==> src/rtl/riscv_pipe_pkg.sv <==
// Shared definitions for the RV32I pipeline: bubble instruction, IF state
// encoding, register-field slice positions and the fetch payload.
package riscv_pipe_pkg;

    localparam int unsigned XLEN    = 32;
    localparam int unsigned REG_AW  = 5;

    localparam int unsigned RS1_MSB = 19;
    localparam int unsigned RS1_LSB = 15;
    localparam int unsigned RS2_MSB = 24;
    localparam int unsigned RS2_LSB = 20;

    localparam logic [XLEN-1:0] NOP_INS = 32'h0000_0013;

    typedef enum logic [1:0] {
        BOOT,
        FETCH,
        HOLD,
        DRAIN
    } if_state_t;

    typedef struct packed {
        logic [XLEN-1:0] pc;
        logic [XLEN-1:0] ins;
    } fetch_word_t;

endpackage

==> src/rtl/if_id_reg.sv <==
// IF/ID pipeline register: write-enable load, flush-to-bubble (flush wins),
// asynchronous active-low reset.
module if_id_reg
    import riscv_pipe_pkg::*;
#(
    parameter logic [31:0] BUBBLE_INS = 32'h0000_0013
) (
    input  logic              clk,
    input  logic              rst_n,
    input  logic              we,
    input  logic              flush,
    input  fetch_word_t       d,
    output logic [XLEN-1:0]   pc,
    output logic [XLEN-1:0]   pc4,
    output logic [XLEN-1:0]   ins,
    output logic              valid
);

    // A bubble leaves the pc fields untouched so downstream debug keeps context.
    always_ff @(posedge clk or negedge rst_n) begin
        if (!rst_n) begin
            pc    <= '0;
            pc4   <= '0;
            ins   <= BUBBLE_INS;
            valid <= 1'b0;
        end else if (flush) begin
            ins   <= BUBBLE_INS;
            valid <= 1'b0;
        end else if (we) begin
            pc    <= d.pc;
            pc4   <= d.pc + XLEN'(4);
            ins   <= d.ins;
            valid <= 1'b1;
        end
    end

endmodule

==> src/rtl/if_stage.sv <==
// Instruction-fetch stage: owns the PC, talks to instruction memory over a
// req/valid handshake, and feeds the IF/ID register.
module if_stage #(
    parameter logic [31:0] RESET_PC = 32'h0000_0000,
    parameter logic [31:0] NOP_INS  = riscv_pipe_pkg::NOP_INS
) (
    input  logic        clk,
    input  logic        rst_n,
    input  logic        PC_write,
    input  logic        IF_ID_write,
    input  logic        branch_taken,
    input  logic [31:0] branch_target,
    output logic        imem_req,
    output logic [31:0] imem_addr,
    input  logic        imem_valid,
    input  logic [31:0] imem_rdata,
    output logic [31:0] IF_ID_pc,
    output logic [31:0] IF_ID_pc4,
    output logic [31:0] IF_ID_ins,
    output logic        IF_ID_valid,
    output logic [4:0]  IF_ID_rs1,
    output logic [4:0]  IF_ID_rs2
);

    import riscv_pipe_pkg::*;

    localparam logic [XLEN-1:0] ALIGN_MASK = ~XLEN'(3);

    if_state_t       state;
    if_state_t       state_nxt;
    logic [XLEN-1:0] pc;
    logic [XLEN-1:0] pc_nxt;
    fetch_word_t     hold_q;
    fetch_word_t     hold_nxt;
    logic            stall;
    logic            idr_we;
    logic            idr_flush;
    fetch_word_t     idr_d;

    // Either hazard signal stalls the whole stage.
    assign stall     = ~PC_write | ~IF_ID_write;
    assign imem_addr = pc;

    // Next-state, PC and IF/ID control; a redirect overrides everything.
    always_comb begin
        state_nxt = state;
        pc_nxt    = pc;
        hold_nxt  = hold_q;
        idr_we    = 1'b0;
        idr_flush = 1'b0;
        idr_d     = '{pc: pc, ins: imem_rdata};

        if (branch_taken) begin
            pc_nxt    = branch_target & ALIGN_MASK;
            idr_flush = 1'b1;
            hold_nxt  = '0;
            case (state)
                // An unanswered request must still be absorbed before refetching.
                FETCH, DRAIN: state_nxt = imem_valid ? FETCH : DRAIN;
                default:      state_nxt = FETCH;
            endcase
        end else begin
            case (state)
                BOOT: state_nxt = FETCH;
                FETCH: begin
                    if (imem_valid) begin
                        if (stall) begin
                            hold_nxt  = '{pc: pc, ins: imem_rdata};
                            state_nxt = HOLD;
                        end else begin
                            idr_we = 1'b1;
                            pc_nxt = pc + XLEN'(4);
                        end
                    end else if (!stall) begin
                        idr_flush = 1'b1;
                    end
                end
                HOLD: begin
                    if (!stall) begin
                        idr_we    = 1'b1;
                        idr_d     = hold_q;
                        pc_nxt    = pc + XLEN'(4);
                        state_nxt = FETCH;
                    end
                end
                DRAIN: begin
                    if (imem_valid) state_nxt = FETCH;
                end
                default: state_nxt = BOOT;
            endcase
        end
    end

    always_ff @(posedge clk or negedge rst_n) begin
        if (!rst_n) begin
            state    <= BOOT;
            pc       <= RESET_PC & ALIGN_MASK;
            hold_q   <= '0;
            imem_req <= 1'b0;
        end else begin
            state    <= state_nxt;
            pc       <= pc_nxt;
            hold_q   <= hold_nxt;
            imem_req <= (state_nxt == FETCH);
        end
    end

    if_id_reg #(
        .BUBBLE_INS (NOP_INS)
    ) u_if_id_reg (
        .clk   (clk),
        .rst_n (rst_n),
        .we    (idr_we),
        .flush (idr_flush),
        .d     (idr_d),
        .pc    (IF_ID_pc),
        .pc4   (IF_ID_pc4),
        .ins   (IF_ID_ins),
        .valid (IF_ID_valid)
    );

    assign IF_ID_rs1 = IF_ID_ins[RS1_MSB:RS1_LSB];
    assign IF_ID_rs2 = IF_ID_ins[RS2_MSB:RS2_LSB];

endmodule

==> config.mk <==
export PLATFORM = ihp-sg13g2
export DESIGN_NAME = if_stage
export DESIGN_NICKNAME = d
export VERILOG_FILES = /design/src/rtl/riscv_pipe_pkg.sv /design/src/rtl/if_id_reg.sv /design/src/rtl/if_stage.sv
export SDC_FILE = /design/constraint.sdc
export NUM_CORES = 1
export LEC_CHECK = 0
export BUFFER_PORTS_ARGS = -buffer_cell sg13g2_buf_1
export CELL_PAD_IN_SITES_DETAIL_PLACEMENT = 1
export CELL_PAD_IN_SITES_GLOBAL_PLACEMENT = 1
export CORE_UTILIZATION = 25
export DETAILED_ROUTE_END_ITERATION = 6
export PLACE_DENSITY = 0.49
export SYNTH_ARGS = -nofsm -noshare
export SYNTH_HDL_FRONTEND = slang
export SYNTH_SLANG_ARGS = --single-unit
export TNS_END_PERCENT = 50
==> constraint.sdc <==
create_clock -name clk -period 3.1 [get_ports clk]
set_input_delay 0.62 -clock clk [delete_from_list [all_inputs] [get_ports clk]]
set_output_delay 0.62 -clock clk [all_outputs]
set_load 0.01 [all_outputs]
==> flow_summary.toml, run 1 <==
[outcome]
status = "finished, violations left"
failed_checks = "fanout limit"

[die]
core_area_sq_mm = 0.0710
die_w_um = 304
tapCellCount = 0
fp.dieH_um = 304
io_pins = 210
die_area_sq_mm = 0.0924
initial_core_util = 0.255
fp-row-count = 70

[clock_tree]
post_cts.repair.setup_buffers = 0
cts_sinks = 192
cts_tree = "done"
htree_levels = 5
cts_buffers = 49
cts-root-buf = "buf_8"
clk_pin_slew_worst_paths_ns = 0.03
clockBufferDepth = 3
postCtsHoldBufs = 0
insertion_delay_ns = 0.39
cts.repair.resized = 0

[routing]
wire_per_inst_um = 35.5
dr.pass1.iters = 4
via_count = 8350
avgViaCountPerCell = 6.15
route.detailed.drc = 0
ant_nets = 0
route.metal4.wl_um = 299
wl_metal3_um = 23600
drt_iter0_markers = 328
routed_wl_um = 48200
drt-metal2-wl_um = 24300

[logic_synthesis]
synth_comb_area_leader = "simple AND/OR/NAND/NOR gates"
ys_types = 32
synthCells = 1087
synth-simple-area-share = 0.176
synth_xor_area_frac = 0.0313
synth_compound_area_frac = 0.126
yosys_warnings = 1
synth_mux_area_frac = 0.0763
synth_seq_area_share = 0.520
synth.avg_cell_area_sq_um = 16.6
synth-seq-cells = 192
netlist_area_sq_mm = 0.0181

[critical_path]
crit_top_cell = "buf_1"
cp_slowest_cell = "nand3b_1"
start_kind = "primary input"
r2r-end = "u_if_id_reg.pc4[31]"
slowest_delay_ns = 0.33
worst-path-stages = 9
reg2reg_depth = 9
regToRegSetupSlack_ns = 1.01
cp_max_fo = 8
arrival_ns = 2.41
worst-path-buf-inv = 3
criticalPathCategory = "in -> reg"
crit_path_cell_trace = "buf_1 > nand3b_1 > or2_1 > buf_1 > buf_1 > o21ai_1 > nand3_1 > or4_1 > nand4_1"
endpoint_kind = "flip-flop"
startpoint = "branch_taken"
crit_required_ns = 3.36
reg2reg_from = "state[1]"
cp_top_family = "simple AND/OR/NAND/NOR gates"
cp-endpoint = "u_if_id_reg.pc4[31]"

[global_routing]
antenna_found_initial = 0
grt_max_degree = 17
grt_busiest_layer = "Metal2"
grt_use_metal2 = 0.156
globalRoute.totalOverflow = 0
grt.total_usage = 0.0690
use_metal4 = 0
grt_pass1_wl_um = 72400
grt_pass1_vias = 9388
grt_use_metal3 = 0.123

[power_and_ir_drop]
power-per-cell-area_mw_per_mm2 = 339
power_leakage_nw = 3110
vdd_drop_max_v = 0.00326

[placement]
gp_congestion = 0.517
io_buffer_count = 205
dp_slack_ns = 0.553
dpl.hpwl_um = 38200

[timing]
slew_violations = 0
fmax_ghz = 0.466
rsz0062_at_grt = "no"
drv_fanout = 1
skew_ns = 0.00661
relSlewSlack = 0.825
fin_tns_setup_ns = 0
worst_slew_pin_slew_ns = 0.438
period_minus_slack_ns = 2.15
finalCritPeriodShare = 0.692
timing.final.ws_setup_ns = 0.955
hold_viol = 0
setup_viol = 0

[finish]
synthToLayoutAreaGrowth_pct = 16.4
drive_gt1_frac = 0.0464
n_antenna_cell = 0
fin_nets = 1430

[run]
cap_violations = 0

[min_path]
min_path_type = "reg -> reg"
[cell usage after synthesis]
library cell | number | area (sq um)
a21o_1 | 20 | 254
nor4_1 | 6 | 65.3
a221oi_1 | 1 | 14.5
nor3_1 | 10 | 90.7
buf_2 | 28 | 254
nor2b_1 | 8 | 72.6
a21oi_2 | 2 | 29.0
tielo | 1 | 7.26
nand3b_1 | 2 | 25.4
dfrbpq_1 | 192 | 9410
a22oi_1 | 32 | 347
or4_1 | 4 | 58.1
buf_1 | 69 | 501
or2_1 | 4 | 36.3
nand4_1 | 14 | 152
buf_4 | 17 | 247
nor2_1 | 37 | 269
o21ai_1 | 81 | 735
xnor2_1 | 17 | 247
xor2_1 | 22 | 319
a21oi_1 | 100 | 907
nand2b_1 | 18 | 163
mux2_1 | 76 | 1380
nor3_2 | 1 | 16.3
and2_1 | 16 | 145
nand3_1 | 27 | 245
inv_1 | 47 | 256
nand2_1 | 217 | 1570
nor4_2 | 3 | 65.3
or3_1 | 5 | 63.5
and3_1 | 4 | 50.8
and4_1 | 6 | 87.1
[state kept, by name (all words and copies together) (netlist names)]
register,count
u_if_id_reg.pc4,30
u_if_id_reg.valid,1
u_if_id_reg.ins,32
imem_addr,30
state,2
u_if_id_reg.pc,32
hold_q,64
imem_req,1
[cells by family (layout without fill, tap and decap cells)]
group | count (synthesis) | count (layout)
xor+xnor | 39 | 39
other cells | 1 | 2
mux | 76 | 76
simple gates | 382 | 382
buf+inv | 161 | 431
flops | 192 | 192
compound gates | 236 | 236
[report_power, final]
group	internal, mW	total, mW	switching (mW)
Combinational	0.325	0.795	0.471
Clock	1.53	2.34	0.804
Sequential	3.84	4.01	0.169
Total	5.70	7.15	1.44
[routing by layer]
metal | part of all wire | vias to the layer above
Metal2 | 0.50 | 3970
Metal3 | 0.49 | 38
Metal1 | - | 4338
Metal4 | 0.0062 | 4
Metal5 | 0.00021 | -
[worst min-delay path by stage]
| stage | from | end | slack (ns) | cells past startpoint |
|---|---|---|---|---|
| detailed placement | hold_q[33] | hold_q[33] | 0.27 | 2 |
| finish | hold_q[33] | hold_q[33] | 0.28 | 2 |
| global placement | hold_q[32] | hold_q[32] | 0.27 | 2 |
| global route | u_if_id_reg.pc4[3] | u_if_id_reg.pc4[3] | 0.30 | 2 |
| CTS | hold_q[33] | hold_q[33] | 0.28 | 2 |
| floorplan | hold_q[32] | hold_q[32] | 0.26 | 2 |
[worst register-to-register path: stages (launching register included)]
cell and delay [ns]:
dfrbpq_1 0.26, nand2b_1 0.24, buf_1 0.19, or2_1 0.16
buf_1 0.17, buf_1 0.18, o21ai_1 0.18, nand3_1 0.30
or4_1 0.25, nand4_1 0.04
[through the flow]
step | util | power (mW) | instance area, sq um | hold WS (ns) | std cells
global route | 0.296 | 7.46 | 21100 | 0.298 | 1358
detailed placement | 0.275 | 4.88 | 19500 | 0.272 | 1309
floorplan | - | 4.42 | 18100 | 0.257 | 1088
global placement | 0.275 | 4.87 | 19500 | 0.268 | 1309
CTS | 0.296 | 7.24 | 21100 | 0.282 | 1358
finish | 0.296 | 7.15 | 21100 | 0.281 | 1358
[layout by cell type, fill, tap and decap left out]
cell type / count
buf_1: 327
nand2_1: 217
dfrbpq_1: 192
a21oi_1: 100
o21ai_1: 81
mux2_1: 76
inv_1: 47
nor2_1: 37
buf_8: 33
a22oi_1: 32
nand3_1: 27
xor2_1: 22
a21o_1: 20
nand2b_1: 18
xnor2_1: 17
and2_1: 16
buf_16: 16
nand4_1: 14
nor3_1: 10
nor2b_1: 8
and4_1: 6
nor4_1: 6
buf_2: 6
or3_1: 5
or2_1: 4
or4_1: 4
and3_1: 4
nor4_2: 3
nand3b_1: 2
a21oi_2: 2
tielo: 2
buf_4: 2
a221oi_1: 1
nor3_2: 1
[final cells by class]
type / count / area (sq um)
Fill cell: 5131 / 49900
Tie cell: 2 / 14.5
Sequential cell: 192 / 9410
Clock buffer: 49 / 1500
Multi-Input combinational cell: 733 / 7410
Inverter: 47 / 256
Timing Repair Buffer: 335 / 2460
(Power assumes the default switching activity.)
==> run 2, diff against run 1 <==
==> constraint.sdc (replaced) <==
create_clock -name clk -period 2.2 [get_ports clk]
set_input_delay 0.44 -clock clk [delete_from_list [all_inputs] [get_ports clk]]
set_output_delay 0.44 -clock clk [all_outputs]
set_load 0.01 [all_outputs]
==> flow_summary.toml, run 2 (synthesis results as in run 1) <==
[outcome]
status = "finished, violations left"
failed_checks = "fanout limit"

[clock_tree]
insertion_delay_ns = 0.39
clockBufferDepth = 3
cts_tree = "done"
cts_buffers = 49
post_cts.repair.setup_buffers = 0
postCtsHoldBufs = 0
htree_levels = 5
cts_sinks = 192
clk_pin_slew_worst_paths_ns = 0.03
cts-root-buf = "buf_8"
cts.repair.resized = 0

[critical_path]
regToRegSetupSlack_ns = 0.28
reg2reg_depth = 7
reg2reg_from = "imem_addr[5]"
criticalPathCategory = "reg -> reg"
cp_max_fo = 7
start_kind = "flip-flop"
arrival_ns = 2.17
r2r-end = "imem_addr[22]"
endpoint_kind = "flip-flop"
crit_required_ns = 2.46

[global_routing]
antenna_found_initial = 0
grt_pass1_vias = 9571
grt_pass1_wl_um = 72800
grt.total_usage = 0.0691
grt_max_degree = 17
globalRoute.totalOverflow = 0

[die]
die_w_um = 304
fp.dieH_um = 304
tapCellCount = 0
core_area_sq_mm = 0.0710
io_pins = 210
die_area_sq_mm = 0.0924
fp-row-count = 70
initial_core_util = 0.255

[timing]
finalCritPeriodShare = 0.872
setup_viol = 0
worst_slew_pin_slew_ns = 0.468
skew_ns = 0.00749
rsz0062_at_grt = "no"
slew_violations = 0
period_minus_slack_ns = 1.92
relSlewSlack = 0.813
fin_tns_setup_ns = 0
drv_fanout = 1
hold_viol = 0
fmax_ghz = 0.522

[routing]
route.detailed.drc = 0
avgViaCountPerCell = 6.01
drt_iter0_markers = 265
routed_wl_um = 47900
ant_nets = 0
wire_per_inst_um = 34.5
via_count = 8364
dr.pass1.iters = 4

[min_path]
min_path_type = "in -> reg"
min_to = "imem_addr[20]"
hold_depth = 3
hp-start = "branch_target[20]"

[finish]
fill_cells = 5172
largest_register_ffs = 64
seqCellArea_sq_mm = 0.00941
fin_nets = 1463
top_register = "hold_q"
mostFrequentLayoutCell = "buf_1"
top_regs = "hold_q (64), u_if_id_reg.ins (32), u_if_id_reg.pc (32)"
synthToLayoutAreaGrowth_pct = 18.9
multi_input_comb_area_sq_mm = 0.00741
drive_gt1_frac = 0.0683
layout_common_cells = "buf_1, nand2_1, dfrbpq_1"
n_antenna_cell = 0

[placement]
io_buffer_count = 205
gp_congestion = 0.515
dpl.hpwl_um = 38600

[power_and_ir_drop]
power.total_mw = 10.1
power_leakage_nw = 3080
power-per-cell-area_mw_per_mm2 = 468
vdd_drop_max_v = 0.00468

[run]
cap_violations = 0
## run 2: stage by stage
step | utilization | instances | hold slack [ns] | cell area [sq um] | setup WS, ns
2_1_floorplan | - | 1088 | 0.257 | 18100 | 0.516
3_3_place_gp | 0.282 | 1342 | 0.265 | 20000 | 0.0794
3_5_place_dp | 0.282 | 1342 | 0.269 | 20000 | 0.0477
4_1_cts | 0.303 | 1391 | 0.172 | 21500 | 0.280
5_1_grt | 0.303 | 1391 | 0.161 | 21500 | 0.127
6_report | 0.303 | 1391 | 0.216 | 21500 | 0.282
## run 2: power by group
group          total, mW  internal (mW)  switching (mW)
clock               3.26           2.16            1.10
combinational       1.16          0.483           0.680
sequential          5.63           5.41           0.222
## run 2: cell type report
type                       count  area share
clock buffer                  49      0.0700
inverter                      47      0.0119
multi-input combinational    733       0.345
sequential                   192       0.437
tie                            2    0.000675
timing repair buffer         368       0.135
## run 2: worst max-delay path, stage by stage, from the launching register on
cell and delay [ns]:
dfrbpq_1 0.29, nand4_1 0.25, nor3_1 0.44, and3_1 0.33, buf_1 0.18, nand2b_1 0.10
xor2_1 0.11, o21ai_1 0.08
## run 2: worst max-delay path by stage
| stage | from | end | slack, ns | cells after the start |
|---|---|---|---|---|
| after floorplan | branch_taken | u_if_id_reg.pc4[30] | 0.52 | 11 |
| final | imem_addr[5] | imem_addr[22] | 0.28 | 7 |
| after global placement | branch_taken | u_if_id_reg.pc4[8] | 0.08 | 9 |
| after CTS | imem_addr[5] | imem_addr[22] | 0.28 | 7 |
| after detailed placement | branch_taken | u_if_id_reg.pc4[31] | 0.05 | 10 |
| after global routing | imem_addr[5] | imem_addr[23] | 0.13 | 7 |
## run 2: metal layers
metal,global-route usage,routed length [um]
Metal5,0,0
Metal4,0,84
Metal3,0.123,23600
Metal2,0.155,24200
==> run 3, diff against run 2 <==
--- a/config.mk
+++ b/config.mk
@@ -6,11 +6,9 @@
 export NUM_CORES = 1
 export LEC_CHECK = 0
 export BUFFER_PORTS_ARGS = -buffer_cell sg13g2_buf_1
-export CELL_PAD_IN_SITES_DETAIL_PLACEMENT = 1
-export CELL_PAD_IN_SITES_GLOBAL_PLACEMENT = 1
-export CORE_UTILIZATION = 25
+export CORE_UTILIZATION = 56
 export DETAILED_ROUTE_END_ITERATION = 6
-export PLACE_DENSITY = 0.49
+export PLACE_DENSITY = 0.8
 export SYNTH_ARGS = -nofsm -noshare
 export SYNTH_HDL_FRONTEND = slang
 export SYNTH_SLANG_ARGS = --single-unit
==> flow_summary.toml, run 3 (synthesis results as in run 1) <==
[outcome]
status = "finished, violations left"
failed_checks = "fanout limit"

[power_and_ir_drop]
power.total_mw = 9.97
intPower_mw = 8.04
swShare = 0.194
switchingPower_mw = 1.93
clkPwrFrac = 0.323
power-per-cell-area_mw_per_mm2 = 470
power_leakage_nw = 792
vdd_drop_max_v = 0.00524
pwr-share-seq = 0.567
p_comb_frac = 0.110

[die]
fp-row-count = 47
die_w_um = 215
initial_core_util = 0.569
tapCellCount = 0
core_area_sq_mm = 0.0318
io_pins = 210
fp.dieH_um = 215
die_area_sq_mm = 0.0461

[global_routing]
grt_pass1_wl_um = 60400
grt_max_degree = 17
globalRoute.totalOverflow = 0
grt_pass1_vias = 8686
antenna_found_initial = 0
grt.total_usage = 0.113

[timing]
hold_ws_ns = 0.228
relSlewSlack = 0.856
slew_violations = 0
finalCritPeriodShare = 0.814
worst_slew_pin_slew_ns = 0.362
hold_viol = 0
rsz0062_at_grt = "no"
period_minus_slack_ns = 1.79
fmax_ghz = 0.558
drv_fanout = 1
skew_ns = 0.00481
setup_viol = 0
fin_tns_setup_ns = 0

[critical_path]
start_kind = "flip-flop"
criticalPathCategory = "reg -> reg"
crit_path_cell_trace = "nand2b_1 > buf_1 > a21oi_1 > and3_1 > buf_1 > nand4_1 > xor2_1 > o21ai_1"
reg2reg_from = "state[1]"
regToRegSetupSlack_ns = 0.41
endpoint_kind = "flip-flop"
arrival_ns = 2.03
cp_slowest_cell = "dfrbpq_1"
crit_required_ns = 2.44
slowest_delay_ns = 0.25
cp_max_fo = 8
r2r-end = "imem_addr[29]"
reg2reg_depth = 8
crit_top_cell = "buf_1"

[min_path]
min_to = "imem_addr[15]"
hp-start = "branch_target[15]"
hold_depth = 3
min_path_type = "in -> reg"

[clock_tree]
cts_buffers = 49
post_cts.repair.setup_buffers = 0
insertion_delay_ns = 0.37
cts-root-buf = "buf_8"
cts.repair.resized = 0
postCtsHoldBufs = 0
clockBufferDepth = 3
cts_tree = "done"
htree_levels = 5
clk_pin_slew_worst_paths_ns = 0.03
cts_sinks = 192

[routing]
avgViaCountPerCell = 6.30
drt_iter0_markers = 511
dr.pass1.iters = 5
routed_wl_um = 39600
wire_per_inst_um = 28.8
via_count = 8654
route.detailed.drc = 0
ant_nets = 0

[finish]
fill_cells = 1523
synthToLayoutAreaGrowth_pct = 17.3
multi_input_comb_area_sq_mm = 0.00741
finalNonFillerCells = 1374
top_register = "hold_q"
drive_gt1_frac = 0.0531
seqCellArea_sq_mm = 0.00941
n_antenna_cell = 0
fin_nets = 1446
layout_common_cells = "buf_1, nand2_1, dfrbpq_1"
mostFrequentLayoutCell = "buf_1"
postLayoutCoreUtil = 0.667
top_regs = "hold_q (64), u_if_id_reg.ins (32), u_if_id_reg.pc (32)"
largest_register_ffs = 64

[run]
cap_violations = 0

[placement]
io_buffer_count = 205
gp_congestion = 0.547
dpl.hpwl_um = 31100
place_inst = 1325
==> run 3: changes by cell type in the layout (fill, tap and decap cells not counted) <==
| cell | before | now |
|---|---|---|
| buf_2 | 25 | 14 |
| buf_8 | 42 | 35 |
| buf_1 | 328 | 333 |
| buf_4 | 6 | 2 |
==> run 3: critical path, delay by kind of cell, from the launching register on <==
kind / cells / cell delay (ns)
compound gates: 2 / 0.32
xor+xnor: 1 / 0.14
buf+inv: 2 / 0.35
simple gates: 3 / 0.62
flops: 1 / 0.25
==> run 3: power by group through the flow <==
stage / clock network, mW / registers (mW) / logic [mW]
finish: 3.22 / 5.65 / 1.09
global route: 3.39 / 5.69 / 1.21
CTS: 3.24 / 5.65 / 1.11
detailed placement: 0 / 5.69 / 1.10
global placement: 0 / 5.67 / 1.08
floorplan: 0 / 5.69 / 0.538
==> run 3: how the worst max path moves through the flow <==
stage	from	to	slack, ns	cells after the start
2_1_floorplan	branch_taken	u_if_id_reg.pc4[30]	0.52	11
3_3_place_gp	branch_taken	u_if_id_reg.ins[11]	0.17	10
3_5_place_dp	branch_taken	u_if_id_reg.ins[5]	0.15	10
4_1_cts	state[1]	imem_addr[29]	0.39	8
5_1_grt	state[1]	imem_addr[29]	0.24	8
6_report	state[1]	imem_addr[29]	0.41	8
==> run 3: cell type report <==
type                       instances  area share
tie                                2    0.000684
sequential                       192       0.443
inverter                          47      0.0121
timing repair buffer             351       0.124
clock buffer                      49      0.0709
multi-input combinational        733       0.349
==> run 3: through the flow <==
stage	setup slack, ns	cell area [sq um]
floorplan	0.516	18100
CTS	0.393	21200
finish	0.409	21200
global route	0.236	21200
detailed placement	0.147	19700
global placement	0.174	19700
==> run 3: metal layers <==
metal | wire length [um] | global-route usage | part of all wire
Metal2 | 20100 | 0.283 | 0.51
Metal3 | 18000 | 0.179 | 0.45
Metal4 | 1450 | 0.00105 | 0.037
Metal5 | 19 | 0 | 0.00048
